<file path="config.mk">
export PLATFORM = ihp-sg13g2
export DESIGN_NAME = fw_config_sequencer
export DESIGN_NICKNAME = d
export VERILOG_FILES = /design/src/rtl/fw_config_sequencer.sv
export SDC_FILE = /design/constraint.sdc
export NUM_CORES = 1
export LEC_CHECK = 0
export BUFFER_PORTS_ARGS = -buffer_cell sg13g2_buf_2
export CAP_MARGIN = 30
export CORE_ASPECT_RATIO = 0.9
export CORE_MARGIN = 20
export CORE_UTILIZATION = 64
export CTS_CLUSTER_SIZE = 8
export DETAILED_ROUTE_END_ITERATION = 10
export PLACE_DENSITY = 0.95
export SYNTH_ARGS = -nofsm -noshare
export SYNTH_HDL_FRONTEND = slang
export SYNTH_SLANG_ARGS = --single-unit
export TNS_END_PERCENT = 30
</file>
<file path="constraint.sdc">
create_clock -name clk -period 2.7 [get_ports clk]
set_input_delay 0.27 -clock clk [delete_from_list [all_inputs] [get_ports clk]]
set_output_delay 0.27 -clock clk [all_outputs]
set_load 0.02 [all_outputs]
</file>
<file path="src/rtl/fw_config_sequencer.sv">
// Firmware config sequencer: drains the trace pipeline, drops tracing, streams staged
// bytes per block on configId/configData, then restores tracing. Optional: CFG_CHECKSUM_EN.
module fw_config_sequencer #(
  parameter int unsigned NUM_BLOCKS      = 4,
  parameter int unsigned BYTES_PER_BLOCK = 12,
  parameter int unsigned BASE_ID         = 1,
  parameter logic [7:0]  IDLE_ID         = 8'hFF,
  parameter int unsigned DRAIN_CYCLES    = 8,
  localparam int unsigned BLK_W = (NUM_BLOCKS > 1) ? $clog2(NUM_BLOCKS) : 1,
  localparam int unsigned IDX_W = (BYTES_PER_BLOCK > 1) ? $clog2(BYTES_PER_BLOCK) : 1
) (
  input  logic             clk,
  input  logic             rst_n,
  input  logic             cfg_wr_en,
  input  logic [BLK_W-1:0] cfg_wr_block,
  input  logic [IDX_W-1:0] cfg_wr_idx,
  input  logic [7:0]       cfg_wr_data,
  output logic             wr_reject,
  input  logic             start,
  output logic             busy,
  output logic             done,
  input  logic             pipe_valid,
  output logic             tracing,
  output logic [7:0]       configId,
  output logic [7:0]       configData
`ifdef CFG_CHECKSUM_EN
  ,
  output logic [7:0]       checksum
`endif
);

  localparam int unsigned DRN_W = (DRAIN_CYCLES > 0) ? $clog2(DRAIN_CYCLES + 1) : 1;
  // Staging table padded to powers of two so every index value is in bounds
  localparam int unsigned STG_B = 32'd1 << BLK_W;
  localparam int unsigned STG_K = 32'd1 << IDX_W;

  typedef enum logic [2:0] {
    S_IDLE, S_DRAIN, S_FLUSH, S_SEND, S_GAP, S_RESUME
  } state_t;

  state_t           r_state, w_state_nxt;
  logic [BLK_W-1:0] r_blk, w_blk_nxt;
  logic [IDX_W-1:0] r_k, w_k_nxt;
  logic [DRN_W-1:0] r_drain, w_drain_nxt;
  logic             w_drain_done;

  logic [7:0]       r_stage [STG_B][STG_K];
  logic [7:0]       w_stage_byte;
  logic             w_wr_range_bad;
  logic             w_wr_ok;
  logic             w_wr_rej;

  logic             r_wr_reject;
  logic             r_busy;
  logic             r_done;
  logic             r_tracing;
  logic [7:0]       r_config_id;
  logic [7:0]       r_config_data;

  assign w_wr_range_bad = (32'(cfg_wr_idx) >= BYTES_PER_BLOCK) ||
                          (32'(cfg_wr_block) >= NUM_BLOCKS);
  assign w_wr_ok        = cfg_wr_en && (r_state == S_IDLE) && !w_wr_range_bad;
  assign w_wr_rej       = cfg_wr_en && ((r_state != S_IDLE) || w_wr_range_bad);
  assign w_stage_byte   = r_stage[w_blk_nxt][w_k_nxt];

  // Next-state and sequencing counters
  always_comb begin
    w_state_nxt  = r_state;
    w_blk_nxt    = r_blk;
    w_k_nxt      = r_k;
    w_drain_nxt  = r_drain;
    w_drain_done = 1'b0;
    case (r_state)
      S_IDLE: begin
        if (start) begin
          w_state_nxt = S_DRAIN;
          w_drain_nxt = '0;
        end
      end
      S_DRAIN: begin
        w_drain_nxt  = pipe_valid ? '0 : r_drain + 1'b1;
        w_drain_done = (DRAIN_CYCLES == 0) || (32'(w_drain_nxt) == DRAIN_CYCLES);
        if (w_drain_done) begin
          w_state_nxt = S_FLUSH;
          w_blk_nxt   = '0;
          w_k_nxt     = '0;
        end
      end
      S_FLUSH: w_state_nxt = S_SEND;
      S_SEND: begin
        if (r_k == IDX_W'(BYTES_PER_BLOCK - 1)) begin
          w_state_nxt = S_GAP;
        end else begin
          w_k_nxt = r_k + 1'b1;
        end
      end
      S_GAP: begin
        if (r_blk != BLK_W'(NUM_BLOCKS - 1)) begin
          w_state_nxt = S_SEND;
          w_blk_nxt   = r_blk + 1'b1;
          w_k_nxt     = '0;
        end else begin
          w_state_nxt = S_RESUME;
        end
      end
      S_RESUME: w_state_nxt = S_IDLE;
      default:  w_state_nxt = S_IDLE;
    endcase
  end

  // State, counters and outputs; outputs are registered from the next state
  always_ff @(posedge clk or negedge rst_n) begin
    if (!rst_n) begin
      r_state       <= S_IDLE;
      r_blk         <= '0;
      r_k           <= '0;
      r_drain       <= '0;
      r_wr_reject   <= 1'b0;
      r_busy        <= 1'b0;
      r_done        <= 1'b0;
      r_tracing     <= 1'b1;
      r_config_id   <= IDLE_ID;
      r_config_data <= '0;
    end else begin
      r_state       <= w_state_nxt;
      r_blk         <= w_blk_nxt;
      r_k           <= w_k_nxt;
      r_drain       <= w_drain_nxt;
      r_wr_reject   <= w_wr_rej;
      r_busy        <= (w_state_nxt != S_IDLE);
      r_done        <= (w_state_nxt == S_RESUME);
      r_tracing     <= (w_state_nxt inside {S_IDLE, S_DRAIN, S_RESUME});
      r_config_id   <= (w_state_nxt == S_SEND) ? 8'(BASE_ID) + 8'(w_blk_nxt) : IDLE_ID;
      r_config_data <= (w_state_nxt == S_SEND) ? w_stage_byte : 8'h00;
    end
  end

  // Staging table, written by the host while idle
  always_ff @(posedge clk or negedge rst_n) begin
    if (!rst_n) begin
      for (int b = 0; b < int'(STG_B); b++) begin
        for (int k = 0; k < int'(STG_K); k++) begin
          r_stage[b][k] <= 8'h00;
        end
      end
    end else if (w_wr_ok) begin
      r_stage[cfg_wr_block][cfg_wr_idx] <= cfg_wr_data;
    end
  end

  assign wr_reject  = r_wr_reject;
  assign busy       = r_busy;
  assign done       = r_done;
  assign tracing    = r_tracing;
  assign configId   = r_config_id;
  assign configData = r_config_data;

`ifdef CFG_CHECKSUM_EN
  logic [7:0] r_csum_acc;
  logic [7:0] r_checksum;

  // Running XOR of streamed bytes, published on RESUME and held until next FLUSH
  always_ff @(posedge clk or negedge rst_n) begin
    if (!rst_n) begin
      r_csum_acc <= 8'h00;
      r_checksum <= 8'h00;
    end else if (w_state_nxt == S_FLUSH) begin
      r_csum_acc <= 8'h00;
      r_checksum <= 8'h00;
    end else if (w_state_nxt == S_SEND) begin
      r_csum_acc <= r_csum_acc ^ w_stage_byte;
    end else if (w_state_nxt == S_RESUME) begin
      r_checksum <= r_csum_acc;
    end
  end

  assign checksum = r_checksum;
`endif

endmodule

</file>
After elaboration in Yosys (flattened, before gate mapping)

Index checks and enable logic that the tools add are counted.

Bitwise gates (word level): 4
Equality and inequality tests: 11
$lt $le $gt $ge: 7
$add $sub $neg: 4
Multiplexer cells: 28
Reductions and logical operators: 14

Operators by type and width:

| operator                                                        | number |
|---|---|
| 512-bit bitwise mux                                             | 1 |
| 128-bit 2-to-1 mux                                              | 3 |
| 128-bit binary-select mux with 2-bit select                     | 1 |
| 128-bit demux with 2-bit select                                 | 1 |
| 8-bit 2-to-1 mux                                                | 5 |
| 8-bit binary-select mux with 4-bit select                       | 1 |
| 8-bit demux with 4-bit select                                   | 1 |
| 4-bit 2-to-1 mux                                                | 5 |
| 3-bit one-hot mux with 5 select lines                           | 1 |
| 3-bit 2-to-1 mux                                                | 4 |
| 4-bit one-hot mux with 3 select lines                           | 1 |
| 5-bit >= comparator, second input constant                      | 2 |
| 4-bit inverter with 5-bit output                                | 2 |
| 3-bit by 2-bit == test with 1-bit output, second input constant | 3 |
| 3-bit nonzero test                                              | 3 |
| 4-bit by 1-bit adder with 4-bit output, second input constant   | 2 |
| 4-bit == test, second input constant                            | 2 |
| 4-bit one-hot mux with 2 select lines                           | 1 |
| 3-bit by 1-bit == test with 1-bit output, second input constant | 2 |
| 3-bit == test, second input constant                            | 2 |
| 3-bit >= comparator, second input constant                      | 2 |
| 3-bit zero test                                                 | 2 |
| 2-bit inverter with 3-bit output                                | 2 |
| 1-bit logical AND                                               | 5 |
| 12 further kinds                                                | 14 |

Input port bits: 19
Flip-flop bits (word level): 545

Longest topological paths before layout

Gate-level depths: netlist of run 1.

Depth after elaboration: 13
Depth in mapped cells: 17
Gate-level depth less buffers: 10

Worst setup path before layout of run 1

OpenSTA, ideal clock, no wires.

Path kind: reg2reg
Start: reg r_drain[0]
End: reg r_config_data[4], in the netlist configData[4]
Slack: 1.031 ns
Data required time: 2.575 ns
Stages on the path, launching flop included: 17
Clock period less this slack: 1.669 ns
Arrival time: 1.544 ns
Cell sequence: dfrbpq_1 buf_8 and3_2 buf_8 nand2_2 a22oi_1 buf_4 and2_2 buf_8 inv_8 buf_16 buf_16 mux2_1 nand2_2 a221oi_1 a21oi_1 a21oi_2

Cells in the longest elaborated chain, start to end: 13

Ends and longest elaborated chain:

| element                                                | RTL line | RTL |
|---|---|---|
| start: declaration                                     | 44       | `logic [DRN_W-1:0] r_drain, w_drain_nxt;` |
| start signal: assignment                               | 128      | `r_drain <= w_drain_nxt;` |
| 4-bit by 1-bit adder with 4-bit output *               | 81       | `w_drain_nxt = pipe_valid ? '0 : r_drain + 1'b1;` |
| 4-bit 2-to-1 mux *                                     | 81       |  |
| 4-bit == test *                                        | 82       | `w_drain_done = (DRAIN_CYCLES == 0) \|\| (32'(w_drain_nxt) == DRAIN_CYCLES);` |
| 2-bit 2-to-1 mux                                       | 83       | `if (w_drain_done) begin` |
| 2-bit one-hot mux with 2 select lines                  | 73       | `case (r_state)` |
| 2-bit inverter with 3-bit output (not written as such) | 64       | `assign w_stage_byte = r_stage[w_blk_nxt][w_k_nxt];` |
| 128-bit binary-select mux with 2-bit select            | 64       |  |
| 128-bit 2-to-1 mux (not written as such) (2 in series) | 64       |  |
| 8-bit binary-select mux with 4-bit select              | 64       |  |
| 8-bit 2-to-1 mux (not written as such) (2 in series)   | 64       |  |
| 8-bit 2-to-1 mux *                                     | 134      | `r_config_data <= (w_state_nxt == S_SEND) ? w_stage_byte : 8'h00;` |
| end signal: assignment                                 | 134      |  |
| end: declaration                                       | 58       | `logic [7:0] r_config_data;` |

Mark *: on every way between the ends. The rest lies on a longest branch, timed or not. The select of a mux whose other input is x is not followed.
A chain may end at the register's enable or synchronous reset.

Final worst setup path of run 1

Start: reg r_state[0]
End: reg r_config_data[3], in the netlist configData[3]

Cells in the longest elaborated chain, start to end: 10

Ends and longest elaborated chain:

| element                                                                   | RTL line | RTL |
|---|---|---|
| start: declaration                                                        | 41       | `state_t r_state, w_state_nxt;` |
| start signal: assignment                                                  | 125      | `r_state <= w_state_nxt;` |
| 3-bit == test or 3-bit by 1-bit == test with 1-bit output (tied branches) | 73       |  |
| 2-bit one-hot mux with 2 select lines                                     | 73       |  |
| 2-bit inverter with 3-bit output (not written as such)                    | 64       |  |
| 128-bit binary-select mux with 2-bit select                               | 64       |  |
| 128-bit 2-to-1 mux (not written as such) (2 in series)                    | 64       |  |
| 8-bit binary-select mux with 4-bit select                                 | 64       |  |
| 8-bit 2-to-1 mux (not written as such) (2 in series)                      | 64       |  |
| 8-bit 2-to-1 mux *                                                        | 134      |  |

Marked as above.

==> flow_metrics.py, run 1 <==
metrics = {
    "sta": {
        "worst_pin_slew_ns": 0.652,
        "finalHoldViolCount": 0,
        "rsz0062_at_grt": "false",
        "maxSlewHeadroom": 0.740,
        "fin_crit_sh": 0.922,
        "period_needed_ns": 2.49,
        "max_freq_mhz": 402,
        "finalSetupTns_ns": 0,
        "drv_fanout": 0,
        "setup_viol": 0,
        "skew_ns": 0.0117,
        "slew_violations": 0,
    },
    "route": {
        "wl_mm": 75.2,
        "routed_via_density": 8.18,
        "wl_per_cell_um": 45.6,
        "dr.pass1.iters": 4,
        "drtIter0Drc": 1200,
        "ant_nets": 0,
        "route.detailed.drc": 0,
        "vias": 13505,
    },
    "die": {
        "rows": 59,
        "taps": 0,
        "dieArea_um2": 77900,
        "die_height_um": 267,
        "die_x_um": 292,
        "ios": 39,
        "core_area_um2": 56100,
        "initial_core_util": 0.652,
    },
    "layout": {
        "syn_to_final_growth_pct": 6.63,
        "diodes": 0,
        "drive_above_1_share": 0.0921,
        "fin_nets": 1666,
        "final_cell_area_um2": 39000,
    },
    "cts": {
        "ctsHtreeMaxLevel": 3,
        "cts_tree": "built",
        "ctsHoldBuffers": 0,
        "clock_path_buffers": 3,
        "clk-insertion-delay-late_ns": 0.34,
        "cts_buffers": 61,
        "numClockSinks": 413,
        "cts_root_buf": "buf_8",
        "clk_pin_slew_ns": 0.03,
    },
    "logic_synthesis": {
        "synthCells": 1498,
        "synth.avg_cell_area_um2": 24.4,
        "ys_ff_latch": 413,
        "synth_area_um2": 36600,
        "ys_warn_count": 1,
        "synthDistinctLibCells": 36,
        "synth_top_cell_by_area": "dfrbpq_1",
        "yosysSeqAreaShare": 0.553,
        "synthTopCellsByArea": "dfrbpq_1, mux2_1, mux4_1",
        "synth_top_area_share": 0.553,
        "syn_nets": 1517,
    },
    "critical_path": {
        "startpoint_type": "flop",
        "crit_required_ns": 2.90,
        "crit_path_end_kind": "flop",
        "worstSetupPathType": "reg -> reg",
        "crit_path_max_fanout": 7,
        "crit_arrival_ns": 2.69,
    },
    "pwr": {
        "internal_power_mw": 11.6,
        "power.density_nw_per_um2": 348,
        "peakVddDrop_v": 0.00731,
        "switching_share": 0.146,
        "power.switching_mw": 1.98,
        "p_clk_frac": 0.372,
        "total_leakage_power_nw": 1400,
        "p_comb_frac": 0.017,
        "seq_power_share": 0.611,
    },
    "hold_path": {
        "holdCritPathClass": "in -> reg",
    },
    "placed_design": {
        "place_area_um2": 36200,
        "gp_congestion": 0.527,
        "io_buffers": 38,
        "dp_hpwl_mm": 51.8,
    },
    "global_route": {
        "antenna_found_initial": 0,
        "grtUsageTotal": 0.124,
        "grt_pass1_wl_mm": 112,
        "gr-total-overflow": 0,
        "grt_max_degree": 9,
        "grt_pass1_vias": 13844,
    },
    "outcome": {
        "outcome": "complete, no violations",
    },
    "run": {
        "max_cap_viol_count": 0,
    },
}
==> logic make-up (layout without fill, tap and decap cells) <==
logic type	after synthesis	in the layout	synth area share
XOR/XNOR	2	2	0.000793
flip-flops	413	413	0.553
AO/OA/AOI/OAI	121	121	0.0353
multiplexers	493	493	0.278
AND/OR/NAND/NOR	270	270	0.0636
buffers and inverters	199	351	0.0697
==> routing by layer <==
metal   wire length (µm)  GRT usage
Metal5               156          0
Metal4              5680     0.0126
Metal3             33400      0.196
Metal2             36000      0.298
==> synth_stat cells <==
cell and count:
mux4_1 61, nor3_1 7, and3_1 5, buf_1 73, and4_1 3, nand2_1 80, nor2_2 7, o21ai_1 30
mux2_1 432, a21o_1 7, xnor2_1 2, and2_2 1, inv_8 3, nand4_1 11, inv_4 1, nand2_2 6
buf_2 39, nand3b_1 7, dfrbpq_1 413, buf_8 24, a221oi_1 14, a22oi_1 33, nand2b_2 2, a21oi_1 31
buf_16 9, nand2b_1 14, a21oi_2 6, nand3_1 32, or2_1 5, inv_1 11, nor3_2 4, nor2_1 70
and3_2 1, and2_1 8, nor2b_1 7, buf_4 39
==> repair_timing <==
| item | 4_1_cts | 5_1_grt |
|---|---|---|
| setup endpoints to repair | 0 | 1 |
| resized for setup | 0 | 0 |
| setup buffers | 0 | 2 |
==> worst max-delay path: stages (launching register included) <==
cell,delay (ns)
dfrbpq_1,0.23
buf_1,0.14
nor2_2,0.09
nand3_1,0.18
buf_1,0.12
a221oi_1,0.14
or2_1,0.26
buf_1,0.23
nor2_1,0.15
buf_1,0.17
nand3_1,0.10
nand4_1,0.26
and4_1,0.19
a21oi_1,0.09
==> metrics by stage <==
stage	std cells	utilization	total power, mW	setup slack [ns]	hold slack (ns)
floorplan	1498	-	8.42	1.03	0.282
global placement	1582	0.646	8.56	0.396	0.295
detailed placement	1582	0.646	8.57	0.277	0.305
CTS	1648	0.695	13.5	0.192	0.0636
global route	1650	0.696	13.7	0.0732	0.0567
finish	1650	0.696	13.6	0.211	0.0958
==> sequential cells by signal, indices dropped and copies added, names as in the netlist <==
| register | cells |
|---|---|
| r_stage | 384 |
| configData | 8 |
| configId | 4 |
| r_drain | 4 |
| r_k | 4 |
| r_state | 3 |
| r_blk | 2 |
| busy | 1 |
| done | 1 |
| tracing | 1 |
| wr_reject | 1 |
==> area by class of cell <==
cell class                      instances  area [µm²]
Timing Repair Buffer                  270        2080
Multi-Input combinational cell        886       13800
Fill cell                            2047       17100
Clock buffer                           66        2780
Inverter                               15         125
Sequential cell                       413       20200
==> final timing paths <==
kind	startpoint	endpoint	slack, ns	cells past startpoint
max in group asynchronous	rst_n	r_stage[89]	1.50	5
min in group asynchronous	rst_n	r_stage[188]	0.34	2
worst min register to register	r_drain[2]	r_drain[2]	0.31	2
worst max-delay path	r_state[0]	configData[3]	0.21	13
worst min-delay path	cfg_wr_en	wr_reject	0.1	2
worst max register to register	r_state[0]	configData[3]	0.21	13
==> cells in the final DEF (no fill, tap or decap), types with 14 or more instances in the layout <==
cell type  count
buf_16        56
mux4_1        61
a22oi_1       33
a221oi_1      14
nand2b_1      14
nor2_1        70
nand2_1       80
nand3_1       32
buf_2         52
a21oi_1       31
buf_1        215
mux2_1       432
o21ai_1       30
dfrbpq_1     413
==> power by group through the flow <==
stage                     clock, mW  sequential [mW]  combinational (mW)
after global placement            0             8.35               0.209
after floorplan                   0             8.36              0.0668
after detailed placement          0             8.35               0.218
after CTS                      5.01             8.28               0.225
final                          5.05             8.28               0.231
after global routing           5.22             8.28               0.246
Note: power is estimated with default switching activity, not from simulation.
==> inputs of run 2 (changes only) <==
--- a/config.mk
+++ b/config.mk
@@ -5,6 +5,7 @@
 export SDC_FILE = /design/constraint.sdc
 export NUM_CORES = 1
 export LEC_CHECK = 0
+export ABC_AREA = 1
 export BUFFER_PORTS_ARGS = -buffer_cell sg13g2_buf_2
 export CAP_MARGIN = 30
 export CORE_ASPECT_RATIO = 0.9
==> run 2 against run 1 <==
  * Global-route usage is 1.8 points higher
  * Sequential share of layout area is 2.1 points lower
  * Setup slack better by 0.023 ns
  * Cell area is 4.1% higher
  * Utilization is 0.47 points higher
  * Critical path depth is 3 higher
  * Non-clock buffer count is 112 higher
  * Critical path type unchanged
  * Largest cell class unchanged
==> flow_metrics.py, run 2 <==
metrics = {
    "pwr": {
        "p_clk_frac": 0.374,
        "internal_power_mw": 11.6,
        "seq_power_share": 0.609,
        "peakVddDrop_v": 0.00468,
        "power.density_nw_per_um2": 334,
        "fin_total_pwr_mw": 13.6,
        "p_comb_frac": 0.017,
        "power.switching_mw": 2.00,
        "switching_share": 0.148,
        "total_leakage_power_nw": 1400,
    },
    "cts": {
        "clock_path_buffers": 3,
        "clk-insertion-delay-late_ns": 0.35,
        "cts_buffers": 61,
        "clk_pin_slew_ns": 0.03,
        "cts_tree": "built",
        "numClockSinks": 413,
        "ctsHtreeMaxLevel": 3,
        "cts_root_buf": "buf_8",
        "ctsHoldBuffers": 0,
        "cts_resized": 0,
        "cts_setup_buffers": 0,
    },
    "logic_synthesis": {
        "ys_ff_latch": 413,
        "synth_ff_type": "dfrbpq_1",
        "synthCells": 2418,
        "synthDistinctLibCells": 30,
        "synth-simple-area-share": 0.270,
        "synth_xor_area_frac": 0.000768,
        "synth_comb_area_leader": "simple AND/OR/NAND/NOR gates",
        "synth_top_cell_by_area": "dfrbpq_1",
        "synth_top_area_share": 0.535,
        "synth_area_um2": 37800,
        "synth_common_cells": "nand2_1, dfrbpq_1, o21ai_1, nand3_1, nand2b_1",
        "yosysSeqAreaShare": 0.535,
        "yosysMostFrequentCell": "nand2_1",
        "synth.avg_cell_area_um2": 15.6,
        "muxShareOfSynthArea": 0,
        "synth_compound_area_frac": 0.109,
        "ys_warn_count": 1,
        "synthTopCellsByArea": "dfrbpq_1, nand2_1, o21ai_1",
        "syn_nets": 2437,
    },
    "hold_path": {
        "holdCritPathClass": "in -> reg",
        "worst_hold_startpoint": "cfg_wr_en",
    },
    "critical_path": {
        "crit_start": "r_state[2]",
        "reg2reg_from": "r_state[2]",
        "startpoint_type": "flop",
        "crit_required_ns": 2.92,
        "crit_path_max_fanout": 8,
        "worstSetupPathType": "reg -> reg",
        "crit_arrival_ns": 2.69,
        "crit_path_end_kind": "flop",
    },
    "global_route": {
        "grtUsageTotal": 0.142,
        "grt_pass1_wl_mm": 134,
        "grt_pass1_vias": 18143,
        "grt_max_degree": 9,
        "antenna_found_initial": 0,
        "gr-total-overflow": 0,
    },
    "route": {
        "route.detailed.drc": 0,
        "ant_nets": 0,
        "wl_per_cell_um": 33.9,
        "wl_mm": 89.2,
        "highest_layer": "Metal5",
        "vias": 19312,
        "wl_metal3_mm": 38.1,
        "drtIter0Drc": 1967,
        "drt-metal2-wl_mm": 39.0,
        "route.metal4.wl_mm": 11.3,
        "routed_via_density": 7.34,
        "dr.pass1.iters": 5,
    },
    "layout": {
        "largest_reg_flops": 384,
        "drive_above_1_share": 0.0639,
        "post-route-util": 0.700,
        "fin_nets": 2647,
        "final_cell_mix": "nand2_1, dfrbpq_1, o21ai_1",
        "syn_to_final_growth_pct": 7.53,
        "diodes": 0,
        "final_common_cell": "nand2_1",
        "n_fill_cell": 2336,
        "largest_register": "r_stage",
    },
    "sta": {
        "worst_pin_slew_ns": 0.605,
        "maxSlewHeadroom": 0.759,
        "rsz0062_at_grt": "false",
        "skew_ns": 0.0184,
        "drv_fanout": 0,
        "slew_violations": 0,
        "finalSetupTns_ns": 0,
        "fin_crit_sh": 0.914,
        "setup_viol": 0,
        "period_needed_ns": 2.47,
        "max_freq_mhz": 405,
        "finalHoldViolCount": 0,
    },
    "placed_design": {
        "io_buffers": 38,
        "dp_hpwl_mm": 62.0,
        "gp_congestion": 0.541,
    },
    "die": {
        "initial_core_util": 0.651,
        "rows": 60,
        "die_height_um": 271,
        "die_x_um": 296,
        "taps": 0,
        "core_area_um2": 58000,
        "ios": 39,
        "dieArea_um2": 80100,
    },
    "outcome": {
        "outcome": "complete, no violations",
    },
    "run": {
        "max_cap_viol_count": 0,
    },
}
==> run 2: cell count changes after synthesis, sizes merged, moves of 51 or more <==
cell | before | now
o21ai | 30 | 391
nand2 | 86 | 706
nor2b | 7 | 66
mux2 | 432 | 0
buf | 184 | 235
mux4 | 61 | 0
nand3 | 32 | 217
nand2b | 16 | 153
==> run 2: logic make-up after synthesis <==
logic type	count (synthesis)
compound gates	451
xor+xnor	2
buf+inv	297
flops	413
simple gates	1255
==> run 2: area by class of cell <==
type                       count  area (µm²)  area share
inverter                      62         365     0.00898
timing repair buffer         382        2890      0.0712
multi-input combinational   1708       14400       0.354
sequential                   413       20200       0.498
clock buffer                  66        2780      0.0683
==> run 2: through the flow <==
step                      area (µm²)  worst slack (ns)  hold slack (ns)  instances
after detailed placement       37900             0.375            0.276       2565
after CTS                      40600             0.319           0.0907       2631
after global routing           40600            0.0545           0.0817       2631
final                          40600             0.233            0.125       2631
after floorplan                37800              1.10            0.262       2418
after global placement         37900             0.405            0.274       2565
==> run 2: layer usage <==
metal,GRT usage,up-vias
Metal5,0.00145,-
Metal4,0.0215,73
Metal3,0.215,1637
Metal2,0.348,9011
Metal1,-,8591
==> run 2: path summary, 6_finish.rpt <==
kind	end	slack, ns	depth (start not counted)
max	configData[6]	0.23	16
min	wr_reject	0.12	2
max reg2reg	configData[6]	0.23	16
min reg2reg	r_drain[2]	0.28	2
max in group asynchronous	r_stage[169]	1.49	5
min in group asynchronous	r_stage[471]	0.17	1
==> run 2: critical path, stage by stage, from the launching register on <==
cell and delay [ns]:
dfrbpq_1 0.23, inv_2 0.06, nor3_2 0.13, o21ai_1 0.10, nand2_1 0.07, nand2_2 0.10, a21oi_1 0.49, buf_8 0.22
buf_1 0.22, a21oi_1 0.08, nand3_1 0.08, nand3_1 0.16, nand2_1 0.14, nand2_1 0.08, nand2_1 0.08, nor2b_2 0.05
nor2b_2 0.05
==> run 2: power by group through the flow <==
stage          Sequential (mW)  Combinational (mW)  Clock (mW)
2_1_floorplan             8.33              0.0567           0
3_3_place_gp              8.33               0.214           0
3_5_place_dp              8.33               0.220           0
4_1_cts                   8.25               0.225        5.02
5_1_grt                   8.25               0.244        5.24
6_report                  8.25               0.233        5.07
